--- src/rtl/imem_loader.sv ---
// imem_loader: writable instruction store filled from a byte stream.
// The loader end assembles big-endian 32-bit words and writes them at
// consecutive word addresses. The CPU end is a combinational read port.
// cpu_hold keeps the core stalled until a load has completed.
//
// Byte stream handshake: a byte is transferred on any posedge where
// byte_valid && byte_ready. byte_ready depends only on the FSM state, never
// on byte_valid. The source holds byte_data stable while byte_valid is high
// and byte_ready is low, and may raise or drop byte_valid on any cycle.
module imem_loader #(
    parameter int DEPTH  = 32,
    parameter int ADDR_W = 5,
    parameter int CNT_W  = 6
) (
    input  logic              clk,
    input  logic              reset,
    input  logic              load_start,
    input  logic              load_end,
    input  logic              byte_valid,
    input  logic [7:0]        byte_data,
    output logic              byte_ready,
    input  logic [ADDR_W-1:0] rd_address,
    output logic [31:0]       instruction,
    output logic              cpu_hold,
    output logic              load_done,
    output logic              load_error,
    output logic [CNT_W-1:0]  word_count,
    output logic [1:0]        dbg_state
);

    typedef enum logic [1:0] {
        ST_IDLE = 2'd0,
        ST_LOAD = 2'd1,
        ST_DONE = 2'd2
    } state_t;

    // Word address of the last entry; a write landing here fills the store.
    localparam logic [ADDR_W-1:0] LAST_WORD = ADDR_W'(DEPTH - 1);

    // Registered state.
    state_t             r_state;
    logic [1:0]         r_byte_ptr;
    logic [ADDR_W-1:0]  r_word_ptr;
    logic [CNT_W-1:0]   r_word_count;
    logic [23:0]        r_asm;
    logic               r_load_done;
    logic               r_load_error;
    logic               r_cpu_hold;
    logic [31:0]        r_mem [0:DEPTH-1];

    // Next-state values.
    state_t             w_state_nxt;
    logic [1:0]         w_byte_ptr_nxt;
    logic [ADDR_W-1:0]  w_word_ptr_nxt;
    logic [CNT_W-1:0]   w_count_nxt;
    logic [23:0]        w_asm_nxt;
    logic               w_done_nxt;
    logic               w_error_nxt;
    logic               w_hold_nxt;

    // Transfer qualifiers.
    logic               w_ready;
    logic               w_xfer;
    logic               w_word_done;
    logic [31:0]        w_word;

    assign w_ready     = (r_state == ST_LOAD);
    assign w_xfer      = byte_valid && w_ready;
    assign w_word_done = w_xfer && (r_byte_ptr == 2'd3);
    // The 4th byte is taken straight from the input so the write lands on
    // the same edge the byte is accepted.
    assign w_word      = {r_asm, byte_data};

    // Next-state and datapath updates for the load FSM.
    always_comb begin
        w_state_nxt    = r_state;
        w_byte_ptr_nxt = r_byte_ptr;
        w_word_ptr_nxt = r_word_ptr;
        w_count_nxt    = r_word_count;
        w_asm_nxt      = r_asm;
        w_done_nxt     = r_load_done;
        w_error_nxt    = r_load_error;
        w_hold_nxt     = r_cpu_hold;

        case (r_state)
            ST_IDLE, ST_DONE: begin
                // A new load starts from a clean slate in either state.
                if (load_start) begin
                    w_state_nxt    = ST_LOAD;
                    w_byte_ptr_nxt = 2'd0;
                    w_word_ptr_nxt = '0;
                    w_count_nxt    = '0;
                    w_asm_nxt      = '0;
                    w_done_nxt     = 1'b0;
                    w_error_nxt    = 1'b0;
                    w_hold_nxt     = 1'b1;
                end
            end

            ST_LOAD: begin
                // The byte is processed first so that a simultaneous
                // load_end sees the updated byte pointer.
                if (w_xfer) begin
                    w_byte_ptr_nxt = r_byte_ptr + 2'd1;
                    case (r_byte_ptr)
                        2'd0:    w_asm_nxt[23:16] = byte_data;
                        2'd1:    w_asm_nxt[15:8]  = byte_data;
                        2'd2:    w_asm_nxt[7:0]   = byte_data;
                        default: begin
                            w_asm_nxt      = '0;
                            w_word_ptr_nxt = r_word_ptr + ADDR_W'(1);
                            w_count_nxt    = r_word_count + CNT_W'(1);
                        end
                    endcase
                end

                if (w_word_done && (r_word_ptr == LAST_WORD)) begin
                    // Store full: the final word completes cleanly.
                    w_state_nxt    = ST_DONE;
                    w_done_nxt     = 1'b1;
                    w_error_nxt    = 1'b0;
                    w_hold_nxt     = 1'b0;
                end else if (load_end) begin
                    // A partial word is simply dropped and flagged.
                    w_state_nxt    = ST_DONE;
                    w_done_nxt     = 1'b1;
                    w_error_nxt    = (w_byte_ptr_nxt != 2'd0);
                    w_hold_nxt     = 1'b0;
                    w_byte_ptr_nxt = 2'd0;
                end
                // load_start is ignored while loading.
            end

            default: begin
                w_state_nxt = ST_IDLE;
                w_hold_nxt  = 1'b1;
                w_done_nxt  = 1'b0;
            end
        endcase
    end

    // State and control registers; reset returns to IDLE with the CPU held.
    always_ff @(posedge clk or negedge reset) begin
        if (!reset) begin
            r_state      <= ST_IDLE;
            r_byte_ptr   <= 2'd0;
            r_word_ptr   <= '0;
            r_word_count <= '0;
            r_asm        <= '0;
            r_load_done  <= 1'b0;
            r_load_error <= 1'b0;
            r_cpu_hold   <= 1'b1;
        end else begin
            r_state      <= w_state_nxt;
            r_byte_ptr   <= w_byte_ptr_nxt;
            r_word_ptr   <= w_word_ptr_nxt;
            r_word_count <= w_count_nxt;
            r_asm        <= w_asm_nxt;
            r_load_done  <= w_done_nxt;
            r_load_error <= w_error_nxt;
            r_cpu_hold   <= w_hold_nxt;
        end
    end

    // Instruction store write; contents survive reset on purpose.
    always_ff @(posedge clk) begin
        if (w_word_done) begin
            r_mem[r_word_ptr] <= w_word;
        end
    end

    // Read port: old contents stay visible until the write edge.
    assign instruction = r_mem[rd_address];

    assign byte_ready  = w_ready;
    assign cpu_hold    = r_cpu_hold;
    assign load_done   = r_load_done;
    assign load_error  = r_load_error;
    assign word_count  = r_word_count;
    assign dbg_state   = r_state;

endmodule

--- config.mk ---
export PLATFORM = ihp-sg13g2
export DESIGN_NAME = imem_loader
export DESIGN_NICKNAME = d
export VERILOG_FILES = /design/src/rtl/imem_loader.sv
export SDC_FILE = /design/constraint.sdc
export NUM_CORES = 1
export LEC_CHECK = 0
export BUFFER_PORTS_ARGS = -buffer_cell sg13g2_buf_2
export CAP_MARGIN = 20
export CORE_MARGIN = 25
export CORE_UTILIZATION = 30
export CTS_BUF_LIST = sg13g2_buf_8
export DETAILED_ROUTE_END_ITERATION = 16
export GPL_ROUTABILITY_DRIVEN = 1
export HOLD_SLACK_MARGIN = 0.05
export PLACE_DENSITY = 0.47
export SYNTH_ARGS = -nofsm -noshare
export SYNTH_HDL_FRONTEND = slang
export SYNTH_SLANG_ARGS = --single-unit
--- constraint.sdc ---
create_clock -name clk -period 1.4 [get_ports clk]
set_clock_uncertainty 0.05 [all_clocks]
set_input_delay 0.14 -clock clk [delete_from_list [all_inputs] [get_ports clk]]
set_output_delay 0.14 -clock clk [all_outputs]
set_load 0.02 [all_outputs]
# ---- After elaboration in Yosys (flattened, before gate mapping)
# Memories as Yosys holds them, arrays and structs flattened.
# Cells that the tools add are included.
dict set report classes {
  eq_ne 13
  n_addsub 3
  n_reduce_logical 19
  mux 37
}
# cell count
set ops {}
lappend ops {{$mux 24} 2}
lappend ops {{$pmux 24 s2} 1}
lappend ops {{$pmux 8 s2} 3}
lappend ops {{$mux 6} 3}
lappend ops {{$mux 2} 8}
lappend ops {{$reduce_and 4->1} 4}
lappend ops {{$mux 5} 3}
lappend ops {{$pmux 6 s2} 1}
lappend ops {{$mux 1} 10}
lappend ops {{$ne 2x2->1 const B} 5}
lappend ops {{$pmux 5 s2} 1}
lappend ops {{$pmux 2 s2} 2}
lappend ops {{$reduce_or 2->1} 4}
lappend ops {{$add 6x1->6 const B} 1}
lappend ops {{$eq 2x2->1 const B} 3}
lappend ops {{$pmux 1 s2} 3}
lappend ops {{$add 5x1->5 const B} 1}
lappend ops {{$eq 5x5->1 const B} 1}
lappend ops {{$eq 2x1->1 const B} 2}
lappend ops {{$logic_not 2->1} 2}
lappend ops {{$reduce_and 2->1} 2}
lappend ops {{$reduce_bool 2->1} 2}
lappend ops {{$logic_and 1x1->1} 3}
lappend ops {{$ne 3x2->1 const B} 1}
lappend ops {{4 further kinds} 4}
dict set report totals {
  ram_bits 1024
  memories 1
  output_inout_bits 44
  regBits 42
  word_cells 83
}
# memory depth width rd rd_ports_with_merged_regs write_ports line
set memory_table {}
lappend memory_table {r_mem 32 32 1 0 1 49} ;# logic [31:0] r_mem [0:DEPTH-1];

# ---- Logic depth before layout (Yosys ltp)
# Gate-level depths: netlist (run 1).
dict set report logic_depth {
  depth_word 8
  ltp_mapped 10
  depth_no_buf 5
}

# ---- Least setup slack after synthesis (run 1)
# OpenSTA, ideal clock, no wires.
dict set report synth_path {
  path_type {input -> output}
  startpoint {input rd_address[2]}
  endpoint {output instruction[13]}
  t_arrival_ps 1215
  required_ps 1210
  stages 7
  n_path_buf 4
  setup_slack_ps -5
  cell_sequence {buf_2 -> buf_4 -> buf_8 -> buf_2 -> mux4_1 -> a22oi_1 -> nand4_1}
}
dict set report synth_via {
  elab_chain_cells 1
}
# element line
set synth_lines {}
lappend synth_lines {{start: declaration} 22} ;# input logic [ADDR_W-1:0] rd_address,
lappend synth_lines {{$mem_v2 32x32} -}
lappend synth_lines {{end: declaration} 23} ;# output logic [31:0] instruction,
# Every way passes these cells.

# ---- Worst setup path in the final report (run 1)
dict set report layout_path {
  startpoint {memory r_mem[21][19]}
  endpoint {output instruction[19]}
}
dict set report layout_via {
  elab_chain_cells 1
}
# element line
set layout_lines {}
lappend layout_lines {{start: declaration} 49}
lappend layout_lines {{$mem_v2 32x32} -}
# Every way passes these cells.

==> results by group, run 1 <==
Floorplanning
  – Well tap count: 0
  – Boundary pin count: 62
  – Starting Density: 0.303
  – Core area: between 0.3 and 0.4 sq mm
  – Site Rows: around 150
  – DIE HEIGHT: 606 um
  – Total die area: roughly 0.37 sq mm
  – Die outline width: roughly 610 um

Logic synthesis
  – Mux contribution to synthesized area: 0.312
  – Syn avg cell area: 26.5 sq um
  – Synth top area cells: dfrbpq_1, mux2_1, mux4_1
  – Cells after Synth: between 3000 and 4000
  – Area leader, netlist: dfrbpq_1
  – Synthesized flop and latch total: approximately 1100
  – Synth warn: 1
  – Synth cell types: 32
  – Area fraction in compound gates after synthesis: 0.0150
  – Largest family of logic cells by synthesized area: multiplexers
  – Post-synthesis simple-gate area fraction: 0.0416
  – Post-synthesis xor/xnor area fraction: 0.000783
  – Ys flop type: dfrbpq_1
  – Synthesized area: 0.0926 sq mm
  – Sequential share of the synthesized area: 0.563
  – Synth top area share: 0.563

STA
  – Slew @ Worst Pin: around 0.57 ns
  – Worst slew margin: 0.773
  – Final setup fails: 737
  – RSZ-0062 raised after global routing: yes
  – Min cycle time layout: between 2 and 2.5 ns
  – Max-fanout violation count: 1
  – Worst setup margin: -0.617 ns
  – Slew Viols, Final: 0
  – Maximum clock frequency: ~0.50 GHz
  – Final Hold Violating Endpoints: 0
  – Final worst-path cycle share: 1.44

Setup path
  – Req. time, crit path: ~1.2 ns
  – Crit path largest cell delay: slightly below 0.5 ns
  – Crit Path Class: reg2out
  – Worst Path Buf+Inv: 2
  – Critical Path AT: 1.83 ns
  – Delay-heaviest family, CP: simple AND/OR/NAND/NOR gates
  – Crit. End Element: primary output
  – Startpoint types: flop
  – Critical-path top delay cell: nand4_1
  – RR Startpoint: dbg_state[0]
  – R2R Setup Slk: -0.17 ns
  – CP startpoint: r_mem[21][19]
  – CP Cell Sequence: mux2_1, o21ai_1, or4_1, nand4_1, buf_4, buf_8
  – R2R Path End: r_mem[9][26]
  – Max FO, Critical Path: 2
  – Worst reg2reg path depth: 11

CTS
  – CTS HTree Levels: 5
  – CTS tree: done
  – Clk buf depth: 4
  – Worst-path clk slew: roughly 0.03 ns
  – Cts bufs inserted: roughly 180
  – CTS Sinks: 1065
  – CTS root buf: buf_8
  – Clock latency on the worst-skew pair: approximately 0.49 ns

Run
  – Max cap viols: 0

Place
  – Final RePlAce weighted congestion: between 0.4 and 0.5
  – Post-DP HPWL: between 150 and 200 mm
  – Placement Setup Slack: -0.889 ns
  – DP Area: about 0.11 sq mm
  – IO Port Bufs: between 60 and 70
  – Placed instance count: approximately 5000

Final layout
  – Share of layout cells above drive strength 1: 0.170
  – Design area: roughly 0.12 sq mm
  – Fin cells: between 5000 and 6000
  – ANT cells: 0
  – Nets: between 5000 and 6000
  – Area growth, synth to finish: 27.6%

Worst hold path
  – Hold Path End: dbg_state[1]
  – Worst Hold Depth: 4
  – Worst Hold Class: in2reg
  – Hold_sp: load_start

Global routing
  – Largest net degree at the start of global routing: 17
  – All-Layer GR Usage: 0.0765
  – Vias in the first global route: between 30000 and 40000
  – First-pass GRT wire length: 309 mm
  – Initial antenna violation count: 0
  – Remaining Overflow, GRT: 0

Pwr
  – IR drop worst, VDD: just under 6 mV
  – Pwr Total: between 0.06 and 0.07 W
  – Power Dens Cells: around 540 mW/mm^2
  – Lkg Pwr: 12700 nW

Drt
  – Routed Antenna Nets: 0
  – Drt via density: roughly 6
  – DR iter-0 viols: 1273
  – DRT Pass-1 Iters: 5
  – Remaining DRCs: 0
  – Post-DR wirelength/cell: 41.9 um
  – Drt total wl: about 220 mm
  – Vias: ~31000

Status
  – Failing checks: max-fanout violations, negative setup slack
  – Status: finished with violations
## what timing repair did
item | 4_1_cts | 5_1_grt
resized for setup | 393 | 201
gates cloned | 0 | 0
hold endpoints to repair | 161 | 0
hold buffers | 12 | 0
setup buffers | 127 | 94
pin swaps | 63 | 41
endpoints found under the setup margin | 922 | 1082
## cells in the final DEF, fill, tap and decap left out, drive strengths merged
master          n
nand3b          2
buf          1185
nor4            6
tiehi        1024
nand2          26
nor3           10
nand3          21
o21ai          70
nand4          41
dlygate4sd3    12
nor2b           9
and2           13
dfrbpq       1065
mux2         1309
or3             2
a21oi           4
nand2b         16
or2             3
mux4          134
a22oi          63
a21o            3
inv            15
or4            57
nor2          218
xnor2           5
## logic make-up (layout without fill, tap and decap cells)
logic type,count (synthesis),count (layout)
muxes,1443,1443
AOI/OAI and AO/OA,140,140
and+or+nand+nor,424,424
xor gates and xnor gates,5,5
buffers and inverters,418,1212
DFF,1065,1065
other,1,1024
## worst max-delay path by stage
stage          slack, ns  cells after the start         endpoint
3_5_place_dp       -0.89                     11  instruction[31]
6_report           -0.62                      6  instruction[19]
3_3_place_gp       -0.80                     10  instruction[19]
4_1_cts            -0.77                      6  instruction[19]
5_1_grt            -0.85                      6  instruction[19]
2_1_floorplan      0.004                      7  instruction[24]
## report_power, final
| group | internal, W | total, W | switching, W |
|---|---|---|---|
| Sequential | 0.0414 | 0.0415 | 0.000175 |
| Clock | 0.00998 | 0.0184 | 0.00844 |
| Combinational | 0.00180 | 0.00403 | 0.00223 |
## through the flow
step,TNS [ns],hold WS (ns),util
after floorplan,0,0.187,-
after global placement,-68.79,0.237,0.346
after detailed placement,-71.22,0.246,0.346
after CTS,-80.74,0.0789,0.380
after global routing,-171.02,0.0811,0.386
final,-37.43,0.188,0.386
## synthesized netlist by cell type (all sizes together), types with 6 or more instances
master	count
or4	57
dfrbpq	1065
inv	10
buf	408
nor2	218
nor2b	9
nand3	21
nand4	41
mux2	1309
nor4	6
nand2	26
nor3	10
o21ai	70
and2	13
mux4	134
a22oi	63
nand2b	16
## worst reg2reg max path: stages (launching register included)
cell and delay (ns):
dfrbpq_2 0.19, nand3b_1 0.08, buf_4 0.10, nor2_2 0.10
buf_2 0.11, buf_8 0.08, nand4_1 0.18, buf_2 0.17
buf_16 0.10, buf_8 0.08, buf_16 0.08, mux2_1 0.12
## area by class of cell
type | count | area, sq um
inverters | 10 | 59.9
tie cells | 1024 | 7430
fillers | 18100 | 188000
clock inverters | 5 | 30.8
repair buffers | 1008 | 19700
flip-flops and latches | 1065 | 52300
multi-input cells | 2012 | 34300
clock buffers | 189 | 4460
## routing by layer
layer | vias up | GRT usage | wire (um) | share of wire
Metal1 | 16200 | - | - | -
Metal2 | 14500 | 0.174 | 115000 | 0.52
Metal3 | 200 | 0.135 | 106000 | 0.48
Metal4 | 0 | 0.000155 | 1990 | 0.0090
Metal5 | - | 0 | 0 | 0
## state kept, by name (all words and copies together), names as in the netlist
name / count
r_byte_ptr: 2
word_count: 6
dbg_state: 2
r_mem: 1024
cpu_hold: 1
load_error: 1
r_asm: 24
r_word_ptr: 5
Power figures use the tool's default switching activity.
==> inputs of run 2 (changes only) <==
--- a/config.mk
+++ b/config.mk
@@ -8,12 +8,12 @@
 export BUFFER_PORTS_ARGS = -buffer_cell sg13g2_buf_2
 export CAP_MARGIN = 20
 export CORE_MARGIN = 25
-export CORE_UTILIZATION = 30
+export CORE_UTILIZATION = 40
 export CTS_BUF_LIST = sg13g2_buf_8
 export DETAILED_ROUTE_END_ITERATION = 16
 export GPL_ROUTABILITY_DRIVEN = 1
 export HOLD_SLACK_MARGIN = 0.05
-export PLACE_DENSITY = 0.47
+export PLACE_DENSITY = 0.59
 export SYNTH_ARGS = -nofsm -noshare
 export SYNTH_HDL_FRONTEND = slang
 export SYNTH_SLANG_ARGS = --single-unit
==> constraint.sdc (replaced) <==
create_clock -name clk -period 2.47 [get_ports clk]
set_clock_uncertainty 0.05 [all_clocks]
set_input_delay 0.247 -clock clk [delete_from_list [all_inputs] [get_ports clk]]
set_output_delay 0.247 -clock clk [all_outputs]
set_load 0.02 [all_outputs]
==> run 2 against run 1 <==
Net effect: sequential power fell by 43%; wire length fell by 13%; the flow finishes with violations (max-fanout violations); critical endpoint is now r_mem[12][26]; core utilization rose by 6.7 points; critical path type is now reg2reg; worst setup slack improved by 0.90 ns; final cell count fell by 7.2%.
==> results by group, run 2 (synthesis results as in run 1) <==
Drt
  – Remaining DRCs: 0
  – Metal4 WL: 1.64 mm
  – Metal3 wire length: around 96 mm
  – Wl on Metal2: around 96 mm
  – Vias: between 20000 and 30000
  – DRT Pass-1 Iters: 5
  – Post-DR wirelength/cell: around 39 um
  – DR iter-0 viols: approximately 1200
  – Drt via density: around 6.0
  – Routed Antenna Nets: 0
  – Drt total wl: 193 mm

Setup path
  – R2R Setup Slk: 0.28 ns
  – CP endpoint: r_mem[12][26]
  – R2R Path End: r_mem[12][26]
  – RR Startpoint: r_byte_ptr[1]
  – Worst reg2reg path depth: 7
  – Max FO, Critical Path: 8
  – Startpoint types: flop
  – CP startpoint: r_byte_ptr[1]
  – Critical Path AT: between 2 and 2.5 ns
  – Req. time, crit path: 2.77 ns
  – Crit. End Element: flop
  – Crit Path Class: reg2reg

STA
  – Worst hold slack: ~0.25 ns
  – Final TNS setup: 0 ns
  – Slew @ Worst Pin: 0.710 ns
  – Maximum clock frequency: around 0.46 GHz
  – Final Hold Violating Endpoints: 0
  – RSZ-0062 raised after global routing: no
  – Max-fanout violation count: 2
  – Worst slew margin: 0.717
  – Final worst-path cycle share: 0.887
  – Slew Viols, Final: 0
  – Final setup fails: 0
  – Min cycle time layout: between 2 and 2.5 ns

Final layout
  – Fin cells: 4930
  – Share of layout cells above drive strength 1: 0.0869
  – Top reg by flops: r_mem
  – Final Util: 0.454
  – Commonest non-fill, non-tap cell in the layout: mux2_1
  – Area growth, synth to finish: 12.0%
  – Max reg flops: 1024
  – Nets: between 4000 and 5000
  – Design area: around 0.10 sq mm
  – Commonest cells after routing, fill and taps aside: mux2_1, dfrbpq_1, tiehi

Global routing
  – Vias in the first global route: 32600
  – Initial antenna violation count: 1
  – Largest net degree at the start of global routing: 17
  – First-pass GRT wire length: 276 mm
  – All-Layer GR Usage: 0.0876
  – Remaining Overflow, GRT: 0

Pwr
  – Int Pwr: 0.0298 W
  – NetSw: around 0.006 W
  – Power Dens Cells: 343 mW/mm^2
  – Clock power frac: 0.289
  – IR drop worst, VDD: ~5.7 mV
  – Reg power frac: 0.661
  – Switch share: 0.164
  – Logic pwr share: 0.051
  – Lkg Pwr: roughly 8400 nW

Place
  – DP Area: about 0.099 sq mm
  – Final RePlAce weighted congestion: 0.466
  – IO Port Bufs: 61
  – Placed instance count: 4719
  – Post-DP HPWL: 144 mm

CTS
  – Clock latency on the worst-skew pair: around 0.48 ns
  – CTS tree: done
  – CTS HTree Levels: 5
  – CTS Sinks: between 1000 and 1500
  – Cts bufs inserted: approximately 180
  – CTS root buf: buf_8
  – CTS resizes: 0
  – Worst-path clk slew: roughly 0.040 ns
  – Clk buf depth: 4

Floorplanning
  – Total die area: 0.282 sq mm
  – Starting Density: 0.405
  – Core area: between 0.2 and 0.25 sq mm
  – Well tap count: 0
  – Site Rows: approximately 130
  – Die outline width: about 530 um
  – DIE HEIGHT: approximately 530 um
  – Boundary pin count: 62

Status
  – Failing checks: max-fanout violations
  – Status: finished with violations

Run
  – Max cap viols: 0

Worst hold path
  – Worst Hold Class: reg2reg
run 2: how the worst min path moves through the flow:
stage	cells past startpoint	from	to
2_1_floorplan	2	cpu_hold	cpu_hold
3_5_place_dp	2	cpu_hold	cpu_hold
6_report	2	cpu_hold	cpu_hold
4_1_cts	2	cpu_hold	cpu_hold
5_1_grt	2	cpu_hold	cpu_hold
3_3_place_gp	2	cpu_hold	cpu_hold
run 2: critical path: stages (launching register included):
cell	delay, ns
dfrbpq_1	0.30
nand3b_1	0.34
nor3_2	0.28
buf_1	0.17
nand3_1	0.09
buf_2	0.25
buf_1	0.37
mux2_1	0.21
run 2: final cells by class:
cell class                      instances  area, sq um
Antenna cell                            4         21.8
Clock buffer                          190         4480
Clock inverter                          2         14.5
Fill cell                           12900       125000
Inverter                               10         56.2
Multi-Input combinational cell       2012        34200
Sequential cell                      1065        52200
Tie cell                             1024         7430
Timing Repair Buffer                  623         5450
run 2: metrics by stage:
stage | setup WS (ns) | power (W)
6_report | 0.278 | 0.0356
5_1_grt | 0.126 | 0.0365
4_1_cts | 0.290 | 0.0357
3_5_place_dp | 0.299 | 0.0256
3_3_place_gp | 0.264 | 0.0256
2_1_floorplan | 0.851 | 0.0250
run 2: power by group through the flow:
stage / clock network (W) / logic, W / registers [W]
2_1_floorplan: 0 / 0.00126 / 0.0237
4_1_cts: 0.0103 / 0.00181 / 0.0235
3_3_place_gp: 0 / 0.00178 / 0.0238
5_1_grt: 0.0110 / 0.00199 / 0.0235
3_5_place_dp: 0 / 0.00178 / 0.0238
6_report: 0.0103 / 0.00181 / 0.0235
run 2: layer usage:
metal,vias to the layer above,GRT usage,share of wire
Metal3,216,0.158,0.50
Metal2,14100,0.194,0.50
Metal5,-,0,0.000026
Metal4,2,0.000806,0.0085
Metal1,15400,-,-
run 2: what timing repair did:
item / CTS / global route
endpoints found under the setup margin: 0 / 0
hold endpoints to repair: 43 / 0
setup buffers: 0 / 0
hold buffers: 15 / 0
==> inputs of run 3 (changes only) <==
--- a/config.mk
+++ b/config.mk
@@ -8,12 +8,14 @@
 export BUFFER_PORTS_ARGS = -buffer_cell sg13g2_buf_2
 export CAP_MARGIN = 20
 export CORE_MARGIN = 25
-export CORE_UTILIZATION = 40
+export CORE_UTILIZATION = 60
 export CTS_BUF_LIST = sg13g2_buf_8
+export CTS_CLUSTER_SIZE = 5
 export DETAILED_ROUTE_END_ITERATION = 16
 export GPL_ROUTABILITY_DRIVEN = 1
 export HOLD_SLACK_MARGIN = 0.05
-export PLACE_DENSITY = 0.59
+export PLACE_DENSITY = 0.82
+export REMOVE_ABC_BUFFERS = 1
 export SYNTH_ARGS = -nofsm -noshare
 export SYNTH_HDL_FRONTEND = slang
 export SYNTH_SLANG_ARGS = --single-unit
==> run 3 against run 2 <==
Net effect: the flow still finishes with violations (max-fanout violations); via count up 4.4%; wire length down 7.9%; first-iteration DRC count up 48%; critical endpoint is now instruction[26]; die area down 30%; combinational power down 3%; global-route usage up 2.8 points; hold slack worse by 0.0063 ns.
==> results by group, run 3 (synthesis results as in run 1) <==
Final layout
  – Final Util: 0.692
  – Share of layout cells above drive strength 1: 0.0968
  – Commonest cells after routing, fill and taps aside: mux2_1, dfrbpq_1, tiehi
  – Commonest non-fill, non-tap cell in the layout: mux2_1
  – Top reg by flops: r_mem
  – ANT cells: 0
  – Max reg flops: 1024
  – Register area: between 0.05 and 0.06 sq mm
  – Nets: approximately 5000
  – Area growth, synth to finish: 14.0%
  – Area of the multi-input gates: between 0.03 and 0.04 sq mm
  – Fill cells: 6287

STA
  – Final TNS setup: 0 ns
  – Min cycle time layout: between 2 and 2.5 ns
  – Slew @ Worst Pin: roughly 0.74 ns
  – RSZ-0062 raised after global routing: no
  – Final Hold Violating Endpoints: 0
  – Worst setup margin: 0.226 ns
  – Final worst-path cycle share: 0.908
  – Worst slew margin: 0.706
  – Slew Viols, Final: 0
  – Final setup fails: 0
  – Max-fanout violation count: 1
  – Maximum clock frequency: between 0.4 and 0.5 GHz

Drt
  – Drt total wl: ~180 mm
  – Remaining DRCs: 0
  – Post-DR wirelength/cell: roughly 36 um
  – DRT Pass-1 Iters: 5
  – Vias: between 30000 and 40000
  – DR iter-0 viols: 1721
  – Drt via density: between 6 and 7
  – Routed Antenna Nets: 0

CTS
  – CTS HTree Levels: 5
  – Clk buf depth: 4
  – Worst-path clk slew: 0.03 ns
  – Cts bufs inserted: between 200 and 300
  – CTS root buf: buf_8
  – Clock latency on the worst-skew pair: between 0.4 and 0.5 ns
  – CTS Sinks: around 1100
  – CTS tree: done

Place
  – IO Port Bufs: 61
  – Placement Setup Slack: slightly above 0.2 ns
  – Post-DP HPWL: ~130 mm
  – Final RePlAce weighted congestion: 0.494

Floorplanning
  – Well tap count: 0
  – DIE HEIGHT: about 440 um
  – Die outline width: about 440 um
  – Boundary pin count: just over 60
  – Core area: around 0.15 sq mm
  – Total die area: approximately 0.20 sq mm
  – Starting Density: 0.607
  – Site Rows: slightly above 100

Global routing
  – Remaining Overflow, GRT: 0
  – Vias in the first global route: 32900
  – Initial antenna violation count: 0
  – All-Layer GR Usage: 0.116
  – First-pass GRT wire length: between 200 and 300 mm
  – Largest net degree at the start of global routing: 17

Setup path
  – Startpoint types: primary input
  – RR Startpoint: r_byte_ptr[0]
  – Crit Path Class: in2out
  – Critical Path AT: just under 2 ns
  – Crit. End Element: primary output
  – Max FO, Critical Path: 8
  – CP startpoint: rd_address[2]
  – Req. time, crit path: roughly 2.2 ns

Pwr
  – Pwr Total: between 0.03 and 0.04 W
  – Power Dens Cells: 363 mW/mm^2
  – Lkg Pwr: between 3000 and 4000 nW
  – IR drop worst, VDD: ~6.4 mV

Run
  – Max cap viols: 0

Worst hold path
  – Hold_sp: cpu_hold
  – Worst Hold Class: reg2reg

Status
  – Status: finished with violations
  – Failing checks: max-fanout violations
[run 3: final cells by class]
cell class / count / share of cell area
Inverter: 10 / 0.000533
Sequential cell: 1065 / 0.494
Clock buffer: 273 / 0.0610
Multi-Input combinational cell: 2012 / 0.324
Tie cell: 1024 / 0.0704
Timing Repair Buffer: 616 / 0.0504
[run 3: through the flow]
stage	hold WS, ns	cells	area [sq um]
after floorplan	0.223	4111	93800
after global placement	0.239	4711	98900
after detailed placement	0.248	4712	98900
after CTS	0.255	5000	106000
after global routing	0.273	5000	106000
final	0.248	5000	106000
[run 3: routing by layer]
| layer | global-route usage | up-vias | wire length (um) |
|---|---|---|---|
| Metal1 | - | 15600 | - |
| Metal2 | 0.273 | 14700 | 91000 |
| Metal3 | 0.194 | 702 | 81600 |
| Metal4 | 0.00242 | 24 | 5170 |
| Metal5 | 0 | - | 179 |
[run 3: path summary, 6_finish.rpt]
check / end / slack (ns) / cells after the start
worst max-delay path: instruction[26] / 0.23 / 10
max in group asynchronous: cpu_hold / 1.27 / 4
min in group asynchronous: r_asm[23] / 0.45 / 2
worst min-delay path: cpu_hold / 0.25 / 2
worst max register to register: r_mem[8][2] / 0.32 / 7
worst min register to register: cpu_hold / 0.25 / 2
[run 3: what timing repair did]
item | 4_1_cts | 5_1_grt
endpoints found under the hold margin | 43 | 0
hold buffers | 15 | 0
setup buffers | 0 | 0
gates resized for setup | 0 | 0
[run 3: report_power, final]
part           internal [W]  total (W)  switching (W)
sequential           0.0235     0.0236       0.000112
combinational      0.000670    0.00175        0.00108
clock               0.00809     0.0130        0.00494
total                0.0322     0.0384        0.00613
[run 3: worst max-delay path: stages]
cell and delay [ns]:
buf_2 0.18, buf_4 0.20, buf_2 0.19, buf_2 0.22
buf_1 0.14, nand2_1 0.17, o21ai_1 0.16, or4_1 0.11
nand4_1 0.16, buf_2 0.15
